Note: the PDK is modified. The flow below ran on IHP SG13G2 with a modified .lib file, in which the cells' delays, pin capacitances and power were randomly rescaled. The results are therefore not those of the original IHP SG13G2. The other PDK files (.lef, .gds, wire RC) are unchanged.

### config.mk
export PLATFORM = ihp-sg13g2
export DESIGN_NAME = tpu_cfg_writer_flat
export DESIGN_NICKNAME = d
export VERILOG_FILES = /design/src/rtl/tpu_cfg_writer_if.sv /design/src/rtl/tpu_cfg_writer.sv /design/src/flat_wrapper.sv
export SDC_FILE = /design/constraint.sdc
export NUM_CORES = 1
export LEC_CHECK = 0
export BUFFER_PORTS_ARGS = -buffer_cell sg13g2_buf_1
export CORE_MARGIN = 20
export CORE_UTILIZATION = 40
export DETAILED_ROUTE_END_ITERATION = 16
export LIB_FILES = /design/modified/sg13g2_stdcell_typ_1p20V_25C.lib
export PLACE_DENSITY_LB_ADDON = 0.1
export SYNTH_ARGS = -nofsm -noshare
export SYNTH_HDL_FRONTEND = slang
export SYNTH_SLANG_ARGS = --single-unit
export TNS_END_PERCENT = 50
### constraint.sdc
create_clock -name SYS_CLK -period 2.38 [get_ports SYS_CLK]
set_input_delay 0.595 -clock SYS_CLK [delete_from_list [all_inputs] [get_ports SYS_CLK]]
set_output_delay 0.595 -clock SYS_CLK [all_outputs]
set_load 0.02 [all_outputs]
### src/rtl/tpu_cfg_writer_if.sv
`default_nettype none
// ============================================================================
// Module      : tpu_cfg_writer_if
// Description : TPU register-write bus (addr / data / valid strobe).
//               The master drives single-cycle writes; the slave (TPU) only
//               observes them, there is no backpressure.
// Revision    : 1.0 - initial release
// ============================================================================
interface tpu_cfg_writer_if;
  logic [7:0] addr;
  logic [7:0] data_out;
  logic       valid;

  modport master (output addr, output data_out, output valid);
  modport slave  (input  addr, input  data_out, input  valid);
endinterface
`default_nettype wire

### src/rtl/tpu_cfg_writer.sv
`default_nettype none
// ============================================================================
// Module      : tpu_cfg_writer
// Description : Latches a full TPU configuration on start and replays it as a
//               fixed sequence of single-cycle register writes:
//               TX_SLOT, RX_SLOT, TIMER_LO, TIMER_HI, CTRL (CTRL last so the
//               TPU enables see a consistent configuration). Each write is
//               followed by GAP_CYCLES idle cycles.
//               Optional feature macro: TPU_CFG_MASK_EN adds cfg_mask[4:0]
//               ([0]=CTRL [1]=TX [2]=RX [3]=TLO [4]=THI) to skip writes.
// Revision    : 1.0 - initial release
// ============================================================================
module tpu_cfg_writer #(
  parameter logic [7:0] BASE_ADDR  = 8'h20,
  parameter int         GAP_CYCLES = 2
) (
  input  wire logic        SYS_CLK,
  input  wire logic        RST,
  input  wire logic        start,
  input  wire logic [7:0]  cfg_ctrl,
  input  wire logic [7:0]  cfg_tx_slot,
  input  wire logic [7:0]  cfg_rx_slot,
  input  wire logic [15:0] cfg_timer,
`ifdef TPU_CFG_MASK_EN
  input  wire logic [4:0]  cfg_mask,
`endif
  tpu_cfg_writer_if.master tpu,
  output logic             busy,
  output logic             done
);

  // Gap length as a counter-width constant (legal range 0..15).
  localparam logic [3:0] c_gap = 4'(GAP_CYCLES);

  // Write slots are held in replay order: 0=TX 1=RX 2=TLO 3=THI 4=CTRL.
  localparam logic [2:0] c_slot_tx  = 3'd0;
  localparam logic [2:0] c_slot_rx  = 3'd1;
  localparam logic [2:0] c_slot_tlo = 3'd2;
  localparam logic [2:0] c_slot_thi = 3'd3;

  typedef enum logic [1:0] {
    S_IDLE  = 2'd0,
    S_WRITE = 2'd1,
    S_GAP   = 2'd2,
    S_DONE  = 2'd3
  } state_t;

  state_t      r_state;
  state_t      w_state_nxt;

  logic [4:0]  r_pend;        // writes still outstanding, replay order
  logic [3:0]  r_gap_cnt;
  logic [7:0]  r_ctrl;
  logic [7:0]  r_tx;
  logic [7:0]  r_rx;
  logic [15:0] r_timer;

  logic [7:0]  r_addr;
  logic [7:0]  r_data;
  logic        r_valid;
  logic        r_busy;
  logic        r_done;

  logic [4:0]  w_start_pend;
  logic [4:0]  w_src_pend;
  logic [7:0]  w_src_ctrl;
  logic [7:0]  w_src_tx;
  logic [7:0]  w_src_rx;
  logic [15:0] w_src_timer;
  logic [2:0]  w_sel;
  logic [4:0]  w_sel_oh;
  logic        w_have;
  logic [7:0]  w_wr_addr;
  logic [7:0]  w_wr_data;
  logic        w_issue;
  logic        w_accept;
  logic [3:0]  w_gap_nxt;

`ifdef TPU_CFG_MASK_EN
  // Reorder the host mask from register order into replay order.
  assign w_start_pend = {cfg_mask[0], cfg_mask[4:1]};
`else
  assign w_start_pend = 5'b11111;
`endif

  // In IDLE the first write is issued on the same edge that latches the
  // configuration, so the live inputs stand in for the latched copies.
  assign w_accept    = (r_state == S_IDLE) && start;
  assign w_src_pend  = (r_state == S_IDLE) ? w_start_pend : r_pend;
  assign w_src_ctrl  = (r_state == S_IDLE) ? cfg_ctrl     : r_ctrl;
  assign w_src_tx    = (r_state == S_IDLE) ? cfg_tx_slot  : r_tx;
  assign w_src_rx    = (r_state == S_IDLE) ? cfg_rx_slot  : r_rx;
  assign w_src_timer = (r_state == S_IDLE) ? cfg_timer    : r_timer;
  assign w_have      = |w_src_pend;
  assign w_sel_oh    = 5'b00001 << w_sel;

  // Pick the earliest outstanding write in replay order.
  always_comb begin
    w_sel = 3'd0;
    for (int i = 4; i >= 0; i--) begin
      if (w_src_pend[i]) begin
        w_sel = 3'(i);
      end
    end
  end

  // Address and data for the selected write slot.
  always_comb begin
    w_wr_addr = BASE_ADDR;
    w_wr_data = w_src_ctrl;
    case (w_sel)
      c_slot_tx: begin
        w_wr_addr = BASE_ADDR + 8'd1;
        w_wr_data = w_src_tx;
      end
      c_slot_rx: begin
        w_wr_addr = BASE_ADDR + 8'd2;
        w_wr_data = w_src_rx;
      end
      c_slot_tlo: begin
        w_wr_addr = BASE_ADDR + 8'd3;
        w_wr_data = w_src_timer[7:0];
      end
      c_slot_thi: begin
        w_wr_addr = BASE_ADDR + 8'd4;
        w_wr_data = w_src_timer[15:8];
      end
      default: begin
        w_wr_addr = BASE_ADDR;
        w_wr_data = w_src_ctrl;
      end
    endcase
  end

  // Next-state logic; w_issue marks the edge on which a write pulse starts.
  always_comb begin
    w_state_nxt = r_state;
    w_issue     = 1'b0;
    w_gap_nxt   = r_gap_cnt;
    case (r_state)
      S_IDLE: begin
        if (start) begin
          if (w_have) begin
            w_issue     = 1'b1;
            w_state_nxt = S_WRITE;
          end else begin
            w_state_nxt = S_DONE;
          end
        end
      end
      S_WRITE: begin
        if (c_gap != 4'd0) begin
          w_state_nxt = S_GAP;
          w_gap_nxt   = c_gap - 4'd1;
        end else if (w_have) begin
          w_issue     = 1'b1;
          w_state_nxt = S_WRITE;
        end else begin
          w_state_nxt = S_DONE;
        end
      end
      S_GAP: begin
        if (r_gap_cnt == 4'd0) begin
          if (w_have) begin
            w_issue     = 1'b1;
            w_state_nxt = S_WRITE;
          end else begin
            w_state_nxt = S_DONE;
          end
        end else begin
          w_gap_nxt = r_gap_cnt - 4'd1;
        end
      end
      S_DONE: begin
        w_state_nxt = S_IDLE;
      end
      default: begin
        w_state_nxt = S_IDLE;
      end
    endcase
  end

  // State register.
  always_ff @(posedge SYS_CLK or posedge RST) begin
    if (RST) begin
      r_state <= S_IDLE;
    end else begin
      r_state <= w_state_nxt;
    end
  end

  // Configuration latch, outstanding-write bookkeeping and gap counter.
  always_ff @(posedge SYS_CLK or posedge RST) begin
    if (RST) begin
      r_ctrl    <= 8'd0;
      r_tx      <= 8'd0;
      r_rx      <= 8'd0;
      r_timer   <= 16'd0;
      r_pend    <= 5'd0;
      r_gap_cnt <= 4'd0;
    end else begin
      if (w_accept) begin
        r_ctrl  <= cfg_ctrl;
        r_tx    <= cfg_tx_slot;
        r_rx    <= cfg_rx_slot;
        r_timer <= cfg_timer;
      end
      if (w_issue) begin
        r_pend <= w_src_pend & ~w_sel_oh;
      end else if (w_accept) begin
        r_pend <= w_src_pend;
      end
      r_gap_cnt <= w_gap_nxt;
    end
  end

  // Registered bus and status outputs; addr/data move only with a new pulse.
  always_ff @(posedge SYS_CLK or posedge RST) begin
    if (RST) begin
      r_addr  <= 8'd0;
      r_data  <= 8'd0;
      r_valid <= 1'b0;
      r_busy  <= 1'b0;
      r_done  <= 1'b0;
    end else begin
      r_valid <= w_issue;
      if (w_issue) begin
        r_addr <= w_wr_addr;
        r_data <= w_wr_data;
      end
      r_busy <= (w_state_nxt == S_WRITE) || (w_state_nxt == S_GAP);
      r_done <= (w_state_nxt == S_DONE);
    end
  end

  assign tpu.addr     = r_addr;
  assign tpu.data_out = r_data;
  assign tpu.valid    = r_valid;
  assign busy         = r_busy;
  assign done         = r_done;

endmodule
`default_nettype wire
### src/flat_wrapper.sv
// flat-port wrapper written by rule: the top's interface ports become plain ports
module tpu_cfg_writer_flat 
#(
  parameter logic [7:0] BASE_ADDR  = 8'h20,
  parameter int         GAP_CYCLES = 2
)
  (SYS_CLK, RST, start, cfg_ctrl, cfg_tx_slot, cfg_rx_slot, cfg_timer, busy, done, tpu_addr, tpu_data_out, tpu_valid);
  tpu_cfg_writer_if tpu_i ();
  input  wire logic SYS_CLK;
  input  wire logic RST;
  input  wire logic start;
  input  wire logic [7:0] cfg_ctrl;
  input  wire logic [7:0] cfg_tx_slot;
  input  wire logic [7:0] cfg_rx_slot;
  input  wire logic [15:0] cfg_timer;
  output logic busy;
  output logic done;
  output wire logic [$bits(tpu_i.addr)-1:0] tpu_addr;
  output wire logic [$bits(tpu_i.data_out)-1:0] tpu_data_out;
  output wire logic [$bits(tpu_i.valid)-1:0] tpu_valid;
  assign tpu_addr = tpu_i.addr;
  assign tpu_data_out = tpu_i.data_out;
  assign tpu_valid = tpu_i.valid;
  tpu_cfg_writer #(.BASE_ADDR(BASE_ADDR), .GAP_CYCLES(GAP_CYCLES)) u_core (.SYS_CLK(SYS_CLK), .RST(RST), .start(start), .cfg_ctrl(cfg_ctrl), .cfg_tx_slot(cfg_tx_slot), .cfg_rx_slot(cfg_rx_slot), .cfg_timer(cfg_timer), .tpu(tpu_i), .busy(busy), .done(done));
endmodule
### ihp-sg13g2_excerpts/config.mk
# Some lines of ihp-sg13g2/config.mk
# The design's config.mk overrides what is set with ?=.
export DONT_USE_CELLS += \
sg13g2_lgcp_1 \
sg13g2_sighold \
sg13g2_slgcp_1 \
sg13g2_dfrbp_2
export CORE_MARGIN ?= 17.5
export PLACE_DENSITY ?= 0.65
export MIN_ROUTING_LAYER    ?= Metal2
export MAX_ROUTING_LAYER    ?= Metal5
### ihp-sg13g2_excerpts/tech.lef
# Some lines of ihp-sg13g2/lef/sg13g2_tech.lef
LAYER Metal2
  TYPE ROUTING ;
  DIRECTION VERTICAL ;
  PITCH 0.48 ;
  WIDTH 0.20 ;
END Metal2
LAYER Metal3
  TYPE ROUTING ;
  DIRECTION HORIZONTAL ;
  PITCH 0.42 ;
  WIDTH 0.20 ;
END Metal3
LAYER Metal4
  TYPE ROUTING ;
  DIRECTION VERTICAL ;
  PITCH 0.48 ;
  WIDTH 0.20 ;
END Metal4
LAYER Metal5
  TYPE ROUTING ;
  DIRECTION HORIZONTAL ;
  PITCH 0.42 ;
  WIDTH 0.20 ;
END Metal5
# Some lines of ihp-sg13g2/lef/sg13g2_stdcell.lef
SITE CoreSite
  CLASS CORE ;
  SIZE 0.48 BY 3.78 ;
END CoreSite
### ihp-sg13g2_excerpts/setRC.tcl
# Some lines of ihp-sg13g2/setRC.tcl
# kohm/um and pF/um, for estimates until the routed wires are extracted.
set_layer_rc -layer Metal2 -resistance 2.53519E-03 -capacitance 1.69121E-04
set_layer_rc -layer Metal3 -resistance 1.54329E-03 -capacitance 1.82832E-04
set_layer_rc -layer Metal4 -resistance 6.31424E-04 -capacitance 1.66454E-04
set_layer_rc -layer Metal5 -resistance 6.84051E-04 -capacitance 8.57431E-05
set_wire_rc -signal -resistance 2.07259E-03 -capacitance 1.73072E-04
set_wire_rc -clock -resistance 2.48603E-03 -capacitance 1.44812E-04
### ihp-sg13g2_excerpts/modified/cells.lib
/* modified .lib: these are not the original PDK's values */
/* An excerpt, not the whole library; the values are the modified ones that the flow read. It holds,
   for a selection of cell families, the type with the most instances after synthesis of run 1. Some
   cells of the worst setup path after layout of run 1 are included. Delay tables are given for some
   arcs of that path, cut to the rows and columns near its slews and loads. Of an arc's conditions,
   only those that set its delay on the path are kept. The other tables are samples, cut to their
   first index points. Other cells, attributes and tables are omitted. */
/* /design/modified/sg13g2_stdcell_typ_1p20V_25C.lib (modified) */
library (sg13g2_stdcell_typ_1p20V_25C) {
  delay_model : table_lookup;
  capacitive_load_unit (1,pf);
  leakage_power_unit : "1pW";
  time_unit : "1ns";
  voltage_unit : "1V";
  nom_voltage : 1.2;
  power_lut_template (POWER_7x7ds1) {
    variable_1 : input_transition_time;
    variable_2 : total_output_net_capacitance;
  }
  lu_table_template (TIMING_DELAY_7x7ds1) {
    variable_1 : input_net_transition;
    variable_2 : total_output_net_capacitance;
  }
  power_lut_template (passive_POWER_7x1ds1) {
    variable_1 : input_transition_time;
  }
  cell (sg13g2_a221oi_1) {
    area : 14.5152;
    cell_leakage_power : 325.183;
    pin (Y) {
      direction : "output";
      function : "!((A1*A2)+(B1*B2)+C1)";
      timing () {
        related_pin : "B1";
        timing_sense : negative_unate;
        timing_type : combinational;
        when : "(A1 * !A2 * B2 * !C1)";
        cell_rise (TIMING_DELAY_7x7ds1) {
          index_1 ("0.174, 0.3294");
          index_2 ("0.001, 0.0234");
          values ( \
            "0.0835357, 0.207631", \
            "0.100263, 0.237345" \
          );
        }
      }
      internal_power () {
        related_pin : "C1";
        rise_power (POWER_7x7ds1) {
          index_1 ("0.0186, 0.0966");
          index_2 ("0.001, 0.0234");
          values ( \
            "0.0042873, 0.00464676", \
            "0.00412247, 0.00437183" \
          );
        }
      }
    }
    pin (A1) {
      direction : "input";
      capacitance : 0.00370819;
      rise_capacitance : 0.00367656;
      fall_capacitance : 0.00373981;
    }
    pin (A2) {
      direction : "input";
      capacitance : 0.00375309;
      rise_capacitance : 0.00381345;
      fall_capacitance : 0.00369274;
    }
    pin (B1) {
      direction : "input";
      capacitance : 0.00365566;
      rise_capacitance : 0.00364526;
      fall_capacitance : 0.00366606;
    }
    pin (B2) {
      direction : "input";
      capacitance : 0.00377574;
      rise_capacitance : 0.00385656;
      fall_capacitance : 0.00369493;
    }
    pin (C1) {
      direction : "input";
      capacitance : 0.00356988;
      rise_capacitance : 0.00366671;
      fall_capacitance : 0.00347304;
    }
  }
  cell (sg13g2_a22oi_1) {
    area : 10.8486;
    pin (Y) {
      direction : "output";
      function : "!((A1*A2)+(B1*B2))";
      timing () {
        related_pin : "B2";
        timing_sense : negative_unate;
        timing_type : combinational;
        when : "(A1 * !A2)";
        cell_fall (TIMING_DELAY_7x7ds1) {
          index_1 ("0.0186, 0.0966");
          index_2 ("0.001, 0.0234");
          values ( \
            "0.0204156, 0.0758197", \
            "0.0353117, 0.100547" \
          );
        }
      }
    }
    pin (A1) {
      direction : "input";
      capacitance : 0.00387951;
      rise_capacitance : 0.00385071;
      fall_capacitance : 0.00390831;
    }
    pin (A2) {
      direction : "input";
      capacitance : 0.00386961;
      rise_capacitance : 0.00393383;
      fall_capacitance : 0.00380541;
    }
    pin (B1) {
      direction : "input";
      capacitance : 0.00379734;
      rise_capacitance : 0.00396881;
      fall_capacitance : 0.00362587;
    }
    pin (B2) {
      direction : "input";
      capacitance : 0.00376924;
      rise_capacitance : 0.00384849;
      fall_capacitance : 0.00369;
    }
  }
  cell (sg13g2_and2_1) {
    area : 9.072;
    cell_leakage_power : 173.389;
    pin (X) {
      direction : "output";
      function : "(A*B)";
      timing () {
        related_pin : "A";
        timing_sense : positive_unate;
        timing_type : combinational;
        cell_rise (TIMING_DELAY_7x7ds1) {
          index_1 ("0.0186, 0.0966, 0.174");
          index_2 ("0.001, 0.0234");
          values ( \
            "0.0344747, 0.0702426", \
            "0.0512133, 0.0874874", \
            "0.0621977, 0.0989014" \
          );
        }
      }
    }
    pin (A) {
      direction : "input";
      capacitance : 0.00284767;
      rise_capacitance : 0.00284969;
      fall_capacitance : 0.00284563;
    }
    pin (B) {
      direction : "input";
      capacitance : 0.00284045;
      rise_capacitance : 0.00290024;
      fall_capacitance : 0.00278067;
    }
  }
  cell (sg13g2_buf_1) {
    area : 7.2576;
    cell_leakage_power : 125.761;
    pin (X) {
      direction : "output";
      function : "A";
      timing () {
        related_pin : "A";
        timing_sense : positive_unate;
        timing_type : combinational;
        cell_fall (TIMING_DELAY_7x7ds1) {
          index_1 ("0.0186, 0.0966");
          index_2 ("0.001, 0.0234, 0.039, 0.0648");
          values ( \
            "0.0421586, 0.0863128, 0.114219, 0.160134", \
            "0.068385, 0.113709, 0.141668, 0.18762" \
          );
        }
      }
    }
    pin (A) {
      direction : "input";
      capacitance : 0.00219549;
      rise_capacitance : 0.00222395;
      fall_capacitance : 0.00216703;
    }
  }
  cell (sg13g2_dfrbpq_1) {
    area : 48.9888;
    cell_leakage_power : 755.564;
    pin (Q) {
      direction : "output";
      function : "IQ";
      timing () {
        related_pin : "CLK";
        timing_sense : non_unate;
        timing_type : rising_edge;
        cell_rise (TIMING_DELAY_7x7ds1) {
          index_1 ("0.0186, 0.0966");
          index_2 ("0.0234, 0.039");
          values ( \
            "0.17946, 0.214546", \
            "0.210359, 0.245539" \
          );
        }
      }
    }
    pin (CLK) {
      direction : "input";
      capacitance : 0.00290816;
      rise_capacitance : 0.00311782;
      fall_capacitance : 0.00266357;
      internal_power () {
        rise_power (passive_POWER_7x1ds1) {
          index_1 ("0.0186, 0.0966, 0.174");
          values ( \
            "0.0118201, 0.0114067, 0.011435" \
          );
        }
      }
    }
    pin (D) {
      direction : "input";
      capacitance : 0.0014906;
      rise_capacitance : 0.00148001;
      fall_capacitance : 0.00150121;
    }
    pin (RESET_B) {
      direction : "input";
      capacitance : 0.00534099;
      rise_capacitance : 0.00535142;
      fall_capacitance : 0.0053323;
    }
    ff (IQ,IQN) {
      clear : "RESET_B'";
      clocked_on : "CLK";
      next_state : "D";
    }
  }
  cell (sg13g2_inv_1) {
    area : 5.4432;
    cell_leakage_power : 126.006;
    pin (Y) {
      direction : "output";
      function : "!(A)";
      timing () {
        related_pin : "A";
        timing_sense : negative_unate;
        timing_type : combinational;
        cell_rise (TIMING_DELAY_7x7ds1) {
          index_1 ("0.0186, 0.0966");
          index_2 ("0.001, 0.0234, 0.039");
          values ( \
            "0.0117219, 0.0483912, 0.0730381", \
            "0.022705, 0.072606, 0.0982349" \
          );
        }
      }
    }
    pin (A) {
      direction : "input";
      capacitance : 0.0026954;
      rise_capacitance : 0.00274405;
      fall_capacitance : 0.00264677;
    }
  }
  cell (sg13g2_mux2_1) {
    area : 18.144;
    cell_leakage_power : 293.143;
    pin (X) {
      direction : "output";
      function : "(!S*A0)+(S*A1)";
      timing () {
        related_pin : "A0";
        timing_sense : positive_unate;
        timing_type : combinational;
        cell_rise (TIMING_DELAY_7x7ds1) {
          index_1 ("0.0186, 0.0966");
          index_2 ("0.001, 0.0234, 0.039");
          values ( \
            "0.0396589, 0.0751092, 0.0973921", \
            "0.0574862, 0.0931036, 0.115435" \
          );
        }
      }
      internal_power () {
        related_pin : "S";
        rise_power (POWER_7x7ds1) {
          index_1 ("0.0186, 0.0966");
          index_2 ("0.001, 0.0234");
          values ( \
            "0.00762449, 0.00794419", \
            "0.00754776, 0.00785125" \
          );
        }
      }
    }
    pin (A0) {
      direction : "input";
      capacitance : 0.00286397;
      rise_capacitance : 0.0029077;
      fall_capacitance : 0.00282022;
    }
    pin (A1) {
      direction : "input";
      capacitance : 0.00297115;
      rise_capacitance : 0.00301471;
      fall_capacitance : 0.00292759;
    }
    pin (S) {
      direction : "input";
      capacitance : 0.00520182;
      rise_capacitance : 0.00524949;
      fall_capacitance : 0.00515415;
    }
  }
  cell (sg13g2_nand2b_1) {
    area : 9.072;
    cell_leakage_power : 232.799;
    pin (Y) {
      direction : "output";
      function : "!(!A_N*B)";
      timing () {
        related_pin : "B";
        timing_sense : negative_unate;
        timing_type : combinational;
        cell_fall (TIMING_DELAY_7x7ds1) {
          index_1 ("0.0966, 0.174");
          index_2 ("0.039, 0.0648");
          values ( \
            "0.186278, 0.2711", \
            "0.213556, 0.299568" \
          );
        }
      }
    }
    pin (A_N) {
      direction : "input";
      capacitance : 0.00217491;
      rise_capacitance : 0.00220394;
      fall_capacitance : 0.00214589;
    }
    pin (B) {
      direction : "input";
      capacitance : 0.00293461;
      rise_capacitance : 0.0030494;
      fall_capacitance : 0.00281983;
    }
  }
  cell (sg13g2_nor2_1) {
    area : 7.2576;
    cell_leakage_power : 112.776;
    pin (Y) {
      direction : "output";
      function : "!(A+B)";
    }
    pin (A) {
      direction : "input";
      capacitance : 0.00422655;
      rise_capacitance : 0.00418693;
      fall_capacitance : 0.00426616;
    }
    pin (B) {
      direction : "input";
      capacitance : 0.00405749;
      rise_capacitance : 0.00415995;
      fall_capacitance : 0.00395502;
    }
  }
  cell (sg13g2_nor2_2) {
    area : 10.8864;
    pin (Y) {
      direction : "output";
      function : "!(A+B)";
      timing () {
        related_pin : "A";
        timing_sense : negative_unate;
        timing_type : combinational;
        cell_fall (TIMING_DELAY_7x7ds1) {
          index_1 ("0.0966, 0.174, 0.3294");
          index_2 ("0.001, 0.0234");
          values ( \
            "0.0415564, 0.0781711", \
            "0.0536256, 0.10182", \
            "0.069823, 0.136457" \
          );
        }
      }
      timing () {
        related_pin : "B";
        timing_sense : negative_unate;
        timing_type : combinational;
        cell_rise (TIMING_DELAY_7x7ds1) {
          index_1 ("0.0966, 0.174");
          index_2 ("0.001, 0.0234, 0.039");
          values ( \
            "0.0438472, 0.113256, 0.152936", \
            "0.0528241, 0.137371, 0.180561" \
          );
        }
      }
    }
    pin (A) {
      direction : "input";
      capacitance : 0.00806661;
      rise_capacitance : 0.00800306;
      fall_capacitance : 0.00813017;
    }
    pin (B) {
      direction : "input";
      capacitance : 0.00779;
      rise_capacitance : 0.00799406;
      fall_capacitance : 0.00758594;
    }
  }
  cell (sg13g2_o21ai_1) {
    area : 9.072;
    cell_leakage_power : 298.87;
    pin (Y) {
      direction : "output";
      function : "!((A1+A2)*B1)";
      timing () {
        related_pin : "A1";
        timing_sense : negative_unate;
        timing_type : combinational;
        cell_rise (TIMING_DELAY_7x7ds1) {
          index_1 ("0.0186, 0.0966");
          index_2 ("0.001, 0.0234, 0.039");
          values ( \
            "0.0407733, 0.136412, 0.2019", \
            "0.0581625, 0.15618, 0.22184" \
          );
        }
      }
    }
    pin (A1) {
      direction : "input";
      capacitance : 0.00455159;
      rise_capacitance : 0.00467664;
      fall_capacitance : 0.00442654;
    }
    pin (A2) {
      direction : "input";
      capacitance : 0.00450981;
      rise_capacitance : 0.00476218;
      fall_capacitance : 0.00425744;
    }
    pin (B1) {
      direction : "input";
      capacitance : 0.004333;
      rise_capacitance : 0.00445449;
      fall_capacitance : 0.00421151;
    }
  }
  cell (sg13g2_or3_1) {
    area : 12.7008;
    cell_leakage_power : 280.423;
    pin (X) {
      direction : "output";
      function : "(A+B+C)";
      timing () {
        related_pin : "A";
        timing_sense : positive_unate;
        timing_type : combinational;
        cell_rise (TIMING_DELAY_7x7ds1) {
          index_1 ("0.0186, 0.0966, 0.174");
          index_2 ("0.001, 0.0234, 0.039");
          values ( \
            "0.0426072, 0.08725, 0.116099", \
            "0.0695917, 0.114495, 0.143317", \
            "0.0879377, 0.133562, 0.162359" \
          );
        }
      }
    }
    pin (A) {
      direction : "input";
      capacitance : 0.00306119;
      rise_capacitance : 0.00307368;
      fall_capacitance : 0.00304872;
    }
    pin (B) {
      direction : "input";
      capacitance : 0.0029826;
      rise_capacitance : 0.00302597;
      fall_capacitance : 0.00293924;
    }
    pin (C) {
      direction : "input";
      capacitance : 0.00283563;
      rise_capacitance : 0.00294928;
      fall_capacitance : 0.002722;
    }
  }
  cell (sg13g2_tielo) {
    area : 7.2576;
    cell_leakage_power : 112.804;
    pin (L_LO) {
      direction : "output";
      function : "0";
    }
  }
}
The following results are with the modified .lib, not the original.
# Use of the excerpt's cells after synthesis of run 1
synth_cell_usage:
  columns: ["lib_cell", "count", "area_um2"]
  rows:
  - ["dfrbpq_1", 66, 3233.3]
  - ["mux2_1", 48, 870.9]
  - ["inv_1", 21, 114.3]
  - ["o21ai_1", 15, 136.1]
  - ["buf_1", 14, 101.6]
  - ["a221oi_1", 12, 174.2]
  - ["a22oi_1", 12, 130.2]
  - ["nor2_1", 10, 72.6]
  - ["and2_1", 7, 63.5]
  - ["nand2b_1", 6, 54.4]
  - ["or3_1", 4, 50.8]
  - ["nor2_2", 2, 21.8]
  - ["tielo", 1, 7.3]
  - ["types not in the excerpt (16)", 47, 499.0]
  - ["total", 265, 5529.8]

# Cell delays on the worst setup path of the routed design of run 1
# With extracted wires. A load is pins plus wire; the timer also models wire resistance, so a delay can differ from the table's value at that load.
layout_launch:
  path_type: "flip-flop to flip-flop"
  launch_clock_arrival_ns: 0.2513
layout_arcs:
  columns: ["lib_cell", "arc", "edges", "input_wire_delay_ns", "input_slew_ns", "load_pF", "cell_delay_ns", "t_out_ns"]
  rows:
  - ["dfrbpq_1", "CLK -> Q", "rise -> rise", 0.0000, 0.0243, 0.0333, 0.2039, 0.4552]
  - ["nor2_2", "A -> Y", "rise -> fall", 0.0003, 0.1138, 0.0196, 0.0766, 0.5320]
  - ["buf_1", "A -> X", "fall -> fall", 0.0001, 0.0507, 0.0342, 0.1165, 0.6486]
  - ["buf_1", "A -> X", "fall -> fall", 0.0006, 0.0890, 0.0602, 0.1760, 0.8253]
  - ["nor2_2", "B -> Y", "fall -> rise", 0.0004, 0.1520, 0.0209, 0.1214, 0.9471]
  - ["nand2b_1", "B -> Y", "rise -> fall", 0.0002, 0.1045, 0.0483, 0.2191, 1.1663]
  - ["a221oi_1", "B1 -> Y", "fall -> rise", 0.0014, 0.2254, 0.0064, 0.1201, 1.2878]
  - ["a22oi_1", "B2 -> Y", "rise -> fall", 0.0001, 0.0891, 0.0040, 0.0425, 1.3304]
layout_capture:
  arrival_ns: 1.3304
  required_time_ns: 2.5358
  slack_ns: 1.2053

The following results are with the modified .lib, not the original.
==> metrics.log, run 1 <==
[metrics] worst-skew pair later-pin latency: 0.25 ns
[metrics] post-synthesis average cell area: 20.9 µm²
[metrics] Worst setup SP type: flop
[metrics] violations in the final reports: fanout limit
[metrics] CTS Root Cell: buf_4
[metrics] Layout Nets: 394
[metrics] Cell Area, Placed: 5950 µm²
[metrics] pins over their fanout limit: 1
[metrics] GRT Util Overall: 0.0602
[metrics] floorplan die height: 158 µm
[metrics] cts bufs inserted: 17
[metrics] final non-filler cell area: 6420 µm²
[metrics] total routed wirelength: 10.2 mm
[metrics] final sum of negative setup slack: 0 ns
[metrics] critical path capture point type: flop
[metrics] die area: 24800 µm²
[metrics] CP cell instances: nor2_2 -> buf_1 -> buf_1 -> nor2_2 -> nand2b_1 -> a221oi_1 -> a22oi_1
[metrics] actual transition at the worst max-transition pin: 0.586 ns
[metrics] vias in the first global route: 2463
[metrics] Final ANT Viol Nets: 0
[metrics] leakage power: 0.858 µW
[metrics] WP data arrival: 1.33 ns
[metrics] diode insertion count for antenna repair: 0
[metrics] clock-pin slew of the registers on the worst-case setup and hold paths: 0.02 ns
[metrics] first-pass GRT wire length: 16.1 mm
[metrics] dominant delay contributor by cell family on the critical path: simple AND/OR/NAND/NOR gates
[metrics] peak supply drop: 0.0138 V
[metrics] max frequency: 851 MHz
[metrics] num rows: 30
[metrics] Syn. warnings: 1
[metrics] setup repair after global routing missed its margin: false
[metrics] Final setup viols: 0
[metrics] drt wl/cell: 28.2 µm
[metrics] Max FO, Critical Path: 8
[metrics] result of the run: complete, but fails checks
[metrics] n_taps: 0
[metrics] total via count in the routed design: 2088
[metrics] tightest slew margin relative to the limit: 0.766
[metrics] TritonCTS clock tree: done
[metrics] number of gates given a new drive strength after cts: 0
[metrics] count of distinct cell types in the synthesized netlist: 29
[metrics] post-synthesis sequential element count: 66
[metrics] number of DRC violations after detailed routing: 0
[metrics] final hold slack: 0.213 ns
[metrics] CORE AREA: 13300 µm²
[metrics] clock tree sinks: 66
[metrics] Worst Path Class, Setup: reg2reg
[metrics] Post-CTS Setup Repair Bufs: 0
[metrics] max-cap check violation count: 0
[metrics] HPWL reported at the end of detailed placement: 7.90 mm
[metrics] detailed-routing iteration count for the pre-antenna-repair pass: 4
[metrics] total count of hold-check failures in the final report: 0
[metrics] number of buffer cells added on primary ports: 57
[metrics] predominant post-synthesis flop cell: dfrbpq_1
[metrics] portion of the post-synthesis area used by sequential elements: 0.585
[metrics] Max Buffers Root-to-Sink: 2
[metrics] cells after synthesis: 265
[metrics] number of hold buffers added after CTS: 0
[metrics] Metal4 GRT Util: 0
[metrics] peak per-stage delay on the critical path: 0.22 ns
[metrics] antenna violations before repair: 0
[metrics] worst setup skew after layout: 0.00320 ns
[metrics] buffers plus inverters on the worst setup path: 2
[metrics] GPL Wtd Cong: 0.514
[metrics] overall die width: 158 µm
[metrics] Critical-path top delay cell: nand2b_1
[metrics] Pwr per Cell Area: 742 nW/µm²
[metrics] total count of max-transition violations in the final report: 0
[metrics] number of ports placed on the die boundary: 62
[metrics] routing usage on Metal3: 0.0989
[metrics] leftover overflow at the end of global routing: 0
[metrics] fillers: 782
[metrics] layout overhead on the synthesized area: 16.1%
[metrics] share of layout cells above drive strength 1: 0.0689
[metrics] global-route Metal2 utilization: 0.147
[metrics] crit path time final: 1.17 ns
[metrics] required time reported for the critical path endpoint: 2.54 ns
[metrics] pin count of the biggest net entering global routing: 17
[metrics] share of the clock period used by the worst path after layout: 0.494
[metrics] CTS H-tree depth: 4
[metrics] summed instance area of the synthesized netlist: 5530 µm²
[metrics] starting utilization of the core area: 0.416
[metrics] vias per inst: 5.75
[metrics] kind of path behind the tightest hold check: reg2reg
[metrics] layer with the highest usage: Metal2
[metrics] Starting DRT DRC Count: 85
[metal layers]
layer   share of wire  vias to the layer above  routed length, µm
Metal5              0                        -                  0
Metal4         0.0041                        0                 42
Metal2           0.55                      918               5600
Metal3           0.45                       12               4600
Metal1              -                     1158                  -
[where the power goes]
part | switching [µW] | total (µW) | internal, µW
logic | 649 | 1210 | 556
clock network | 332 | 959 | 626
registers | 228 | 2600 | 2370
total | 1210 | 4770 | 3560
[worst reg2reg max path, stage delays in order (launching register included)]
cell,delay [ns]
dfrbpq_1,0.20
nor2_2,0.08
buf_1,0.12
buf_1,0.18
nor2_2,0.12
nand2b_1,0.22
a221oi_1,0.12
a22oi_1,0.04
[cells by family (layout without fill, tap and decap cells)]
group	count (synthesis)	in the layout	synth area share
flops	66	66	0.585
mux	48	48	0.157
simple gates	58	58	0.0978
buf+inv	44	139	0.0637
other cells	1	4	0.00131
compound gates	48	48	0.0951
[flip-flops by register name, summed over array words and instances, names as in the netlist]
register	count
u_core.tpu.data_out	8
u_core.busy	1
u_core.done	1
u_core.tpu.valid	1
u_core.r_state	2
u_core.tpu.addr	4
u_core.r_rx	8
u_core.r_timer	16
u_core.r_ctrl	8
u_core.r_pend	5
u_core.r_gap_cnt	4
u_core.r_tx	8
[Yosys cell counts (all sizes together), types with 7 or more instances]
| master | instances | area (µm²) |
|---|---|---|
| dfrbpq | 66 | 3230 |
| mux2 | 48 | 871 |
| inv | 23 | 132 |
| buf | 21 | 220 |
| o21ai | 15 | 136 |
| a221oi | 12 | 174 |
| a22oi | 12 | 130 |
| nor2 | 12 | 94.3 |
| a21oi | 8 | 72.6 |
| nor2b | 8 | 72.6 |
| and2 | 7 | 63.5 |
| nand2b | 7 | 68.9 |
[final timing paths]
path / start / end / slack, ns / cells after the start
setup / recovery: u_core.r_state[1]$_DFF_PP0_ / u_core.tpu.data_out[0]$_DFFE_PP0P_ / 1.21 / 7
hold / removal: u_core.tpu.data_out[1]$_DFFE_PP0P_ / u_core.tpu.data_out[1]$_DFFE_PP0P_ / 0.21 / 2
setup reg to reg: u_core.r_state[1]$_DFF_PP0_ / u_core.tpu.data_out[0]$_DFFE_PP0P_ / 1.21 / 7
hold reg to reg: u_core.tpu.data_out[1]$_DFFE_PP0P_ / u_core.tpu.data_out[1]$_DFFE_PP0P_ / 0.21 / 2
max in group asynchronous: RST / u_core.r_ctrl[2]$_DFFE_PP0P_ / 1.34 / 5
min in group asynchronous: RST / u_core.r_timer[0]$_DFFE_PP0P_ / 0.57 / 2
[cell usage in the layout (no fill, tap or decap), types with 7 or more instances in the layout]
master and instances:
buf_1 83, dfrbpq_1 66, mux2_1 48, inv_1 35, buf_8 16, o21ai_1 15, a22oi_1 12, a221oi_1 12
nor2_1 10, nor2b_1 8, a21oi_1 8, and2_1 7
[area by class of cell]
type	count	area, µm²	area share
timing repair buffer	85	621	0.0966
clock inverter	14	76.2	0.0119
inverter	23	132	0.0206
tie	4	29.0	0.00452
clock buffer	17	392	0.0610
multi-input combinational	154	1940	0.302
sequential	66	3230	0.504
[per-stage QoR]
step                cells  total power (µW)  utilization  worst slack [ns]
finish                363              4770        0.483              1.21
global route          363              5020        0.483              1.07
CTS                   363              4820        0.483              1.18
detailed placement    332              3840        0.448             0.974
global placement      332              3830        0.448             0.973
floorplan             268              3540            -             0.957
No activity file was read; power rests on OpenSTA's default activity.
==> inputs of run 2 (changes only) <==
- clock period: 2.38 -> 1.1 ns (I/O delays scaled with it)
The following results are with the modified .lib, not the original.
==> run 2 against run 1 <==
  * The run still ends with fanout limit unresolved
  * Non-clock buffer count up 11
  * First-iteration DRC count up 1.2%
  * Sequential share of layout area down 0.78 points
  * Via count up 4.5%
  * Worst hold slack worse by 0.077 ns
  * Routed wire length up 2.4%
  * Die area unchanged
  * Worst setup slack worse by 1.1 ns
  * Critical path depth unchanged
  * Critical path type unchanged
  * Highest routed layer is now Metal5
==> metrics.log, run 2 (same netlist as run 1, synthesis figures left out) <==
[metrics] result of the run: complete, but fails checks
[metrics] violations in the final reports: fanout limit
[metrics] number of hold buffers added after CTS: 0
[metrics] vias per inst: 5.84
[metrics] clock tree sinks: 66
[metrics] starting utilization of the core area: 0.416
[metrics] WP data arrival: 1.12 ns
[metrics] GPL Wtd Cong: 0.519
[metrics] layout overhead on the synthesized area: 17.9%
[metrics] Worst R2R End: u_core.tpu.data_out[3]$_DFFE_PP0P_
[metrics] TritonCTS clock tree: done
[metrics] Worst setup SP type: flop
[metrics] num rows: 30
[metrics] Max FO, Critical Path: 8
[metrics] peak supply drop: 0.0167 V
[metrics] leakage power: 0.847 µW
[metrics] Metal2 wire length: 5.63 mm
[metrics] Routed Metal4 length: 39 µm
[metrics] GRT Util Overall: 0.0613
[metrics] share of the clock period used by the worst path after layout: 0.882
[metrics] setup repair after global routing missed its margin: false
[metrics] post-placement worst setup slack: 0.128 ns
[metrics] floorplan die height: 158 µm
[metrics] pin count of the biggest net entering global routing: 17
[metrics] critical path capture point type: flop
[metrics] Worst Path Class, Setup: reg2reg
[metrics] drt wl/cell: 28.0 µm
[metrics] vias in the first global route: 2513
[metrics] CTS H-tree depth: 4
[metrics] overall die width: 158 µm
[metrics] number of ports placed on the die boundary: 62
[metrics] Cell Area, Placed: 6050 µm²
[metrics] Final Power: 10400 µW
[metrics] destination of the worst hold path: u_core.r_rx[6]$_DFFE_PP0P_
[metrics] max-cap check violation count: 0
[metrics] Final setup viols: 0
[metrics] worst setup skew after layout: 0.00779 ns
[metrics] tightest slew margin relative to the limit: 0.912
[metrics] die area: 24800 µm²
[metrics] first-pass GRT wire length: 16.4 mm
[metrics] total count of max-transition violations in the final report: 0
[metrics] detailed-routing iteration count for the pre-antenna-repair pass: 4
[metrics] diode insertion count for antenna repair: 0
[metrics] required time reported for the critical path endpoint: 1.25 ns
[metrics] crit path time final: 0.971 ns
[metrics] setup slack, reg-to-reg: 0.13 ns
[metrics] worst r2r src: u_core.r_state[1]$_DFF_PP0_
[metrics] final non-filler cell area: 6520 µm²
[metrics] HPWL reported at the end of detailed placement: 8.25 mm
[metrics] max frequency: 1030 MHz
[metrics] Starting DRT DRC Count: 86
[metrics] hold path startpoint: cfg_rx_slot[6]
[metrics] clock-pin slew of the registers on the worst-case setup and hold paths: 0.03 ns
[metrics] fillers: 779
[metrics] number of DRC violations after detailed routing: 0
[metrics] Pwr per Cell Area: 1590 nW/µm²
[metrics] final hold slack: 0.135 ns
[metrics] cts bufs inserted: 17
[metrics] n_taps: 0
[metrics] top library cells by usage in the layout, fill and taps aside: buf_1, dfrbpq_1, mux2_1
[metrics] CTS Root Cell: buf_4
[metrics] total routed wirelength: 10.5 mm
[metrics] Largest register FFs: 16
[metrics] Register-to-Register Path Depth: 7
[metrics] depth of the worst hold-timing path: 2
[metrics] leftover overflow at the end of global routing: 0
[metrics] most common cell after layout, fill and taps aside: buf_1
[metrics] Max Buffers Root-to-Sink: 2
[metrics] number of gates given a new drive strength after cts: 0
[metrics] post-route worst setup slack: 0.129 ns
[metrics] Final ANT Viol Nets: 0
[metrics] Post-CTS Setup Repair Bufs: 0
[metrics] worst-skew pair later-pin latency: 0.26 ns
[metrics] actual transition at the worst max-transition pin: 0.221 ns
[metrics] Layout Nets: 405
[metrics] CORE AREA: 13300 µm²
[metrics] final sum of negative setup slack: 0 ns
[metrics] share of layout cells above drive strength 1: 0.0909
[metrics] total count of hold-check failures in the final report: 0
[metrics] kind of path behind the tightest hold check: in2reg
[metrics] pins over their fanout limit: 1
[metrics] number of buffer cells added on primary ports: 57
[metrics] DR WL Metal3: 4.80 mm
[metrics] register with the most flip-flops: u_core.r_timer
[metrics] total via count in the routed design: 2183
[metrics] antenna violations before repair: 0
[run 2: changes by cell type in the layout (fill, tap and decap cells not counted), sizes merged]
cell | before | now
buf | 102 | 113
[run 2: how the worst max path moves through the flow]
stage | to | slack (ns) | startpoint
floorplan | u_core.r_pend[3]$_DFFE_PP0P_ | 0.23 | u_core.r_gap_cnt[0]$_DFFE_PP0P_
global placement | u_core.tpu.data_out[0]$_DFFE_PP0P_ | 0.15 | u_core.r_state[0]$_DFF_PP0_
detailed placement | u_core.tpu.data_out[3]$_DFFE_PP0P_ | 0.13 | u_core.r_state[1]$_DFF_PP0_
CTS | u_core.tpu.data_out[3]$_DFFE_PP0P_ | 0.11 | u_core.r_state[1]$_DFF_PP0_
global route | u_core.tpu.data_out[3]$_DFFE_PP0P_ | 0.04 | u_core.r_state[1]$_DFF_PP0_
finish | u_core.tpu.data_out[3]$_DFFE_PP0P_ | 0.13 | u_core.r_state[1]$_DFF_PP0_
[run 2: final cells by class]
type | count | area, µm² | area share
Multi-Input combinational cell | 154 | 1940 | 0.297
Clock inverter | 14 | 76.2 | 0.0117
Inverter | 23 | 134 | 0.0206
Sequential cell | 66 | 3230 | 0.496
Timing Repair Buffer | 96 | 720 | 0.110
Tie cell | 4 | 29.0 | 0.00445
Clock buffer | 17 | 392 | 0.0601
[run 2: stage by stage]
stage / cells / utilization
after global placement: 343 / 0.456
final: 374 / 0.491
after detailed placement: 343 / 0.456
after global routing: 374 / 0.491
after CTS: 374 / 0.491
after floorplan: 268 / -
[run 2: critical path: stages (launching register included)]
cell,delay [ns]
dfrbpq_1,0.20
nor2b_1,0.13
nor2b_1,0.14
or3_1,0.12
inv_2,0.03
nand2b_2,0.03
buf_1,0.16
a22oi_1,0.07
[run 2: metal layers]
metal | global-route usage | vias to the layer above | share of wire
Metal1 | - | 1185 | -
Metal2 | 0.148 | 977 | 0.54
Metal3 | 0.103 | 19 | 0.46
Metal4 | 0 | 2 | 0.0037
Metal5 | 0 | - | 0.0016
[run 2: report_power, final]
| group | internal (µW) | total, µW | switching [µW] |
|---|---|---|---|
| Sequential | 5140 | 5590 | 457 |
| Clock | 1360 | 2070 | 710 |
| Combinational | 1260 | 2740 | 1480 |
| Total | 7750 | 10400 | 2650 |
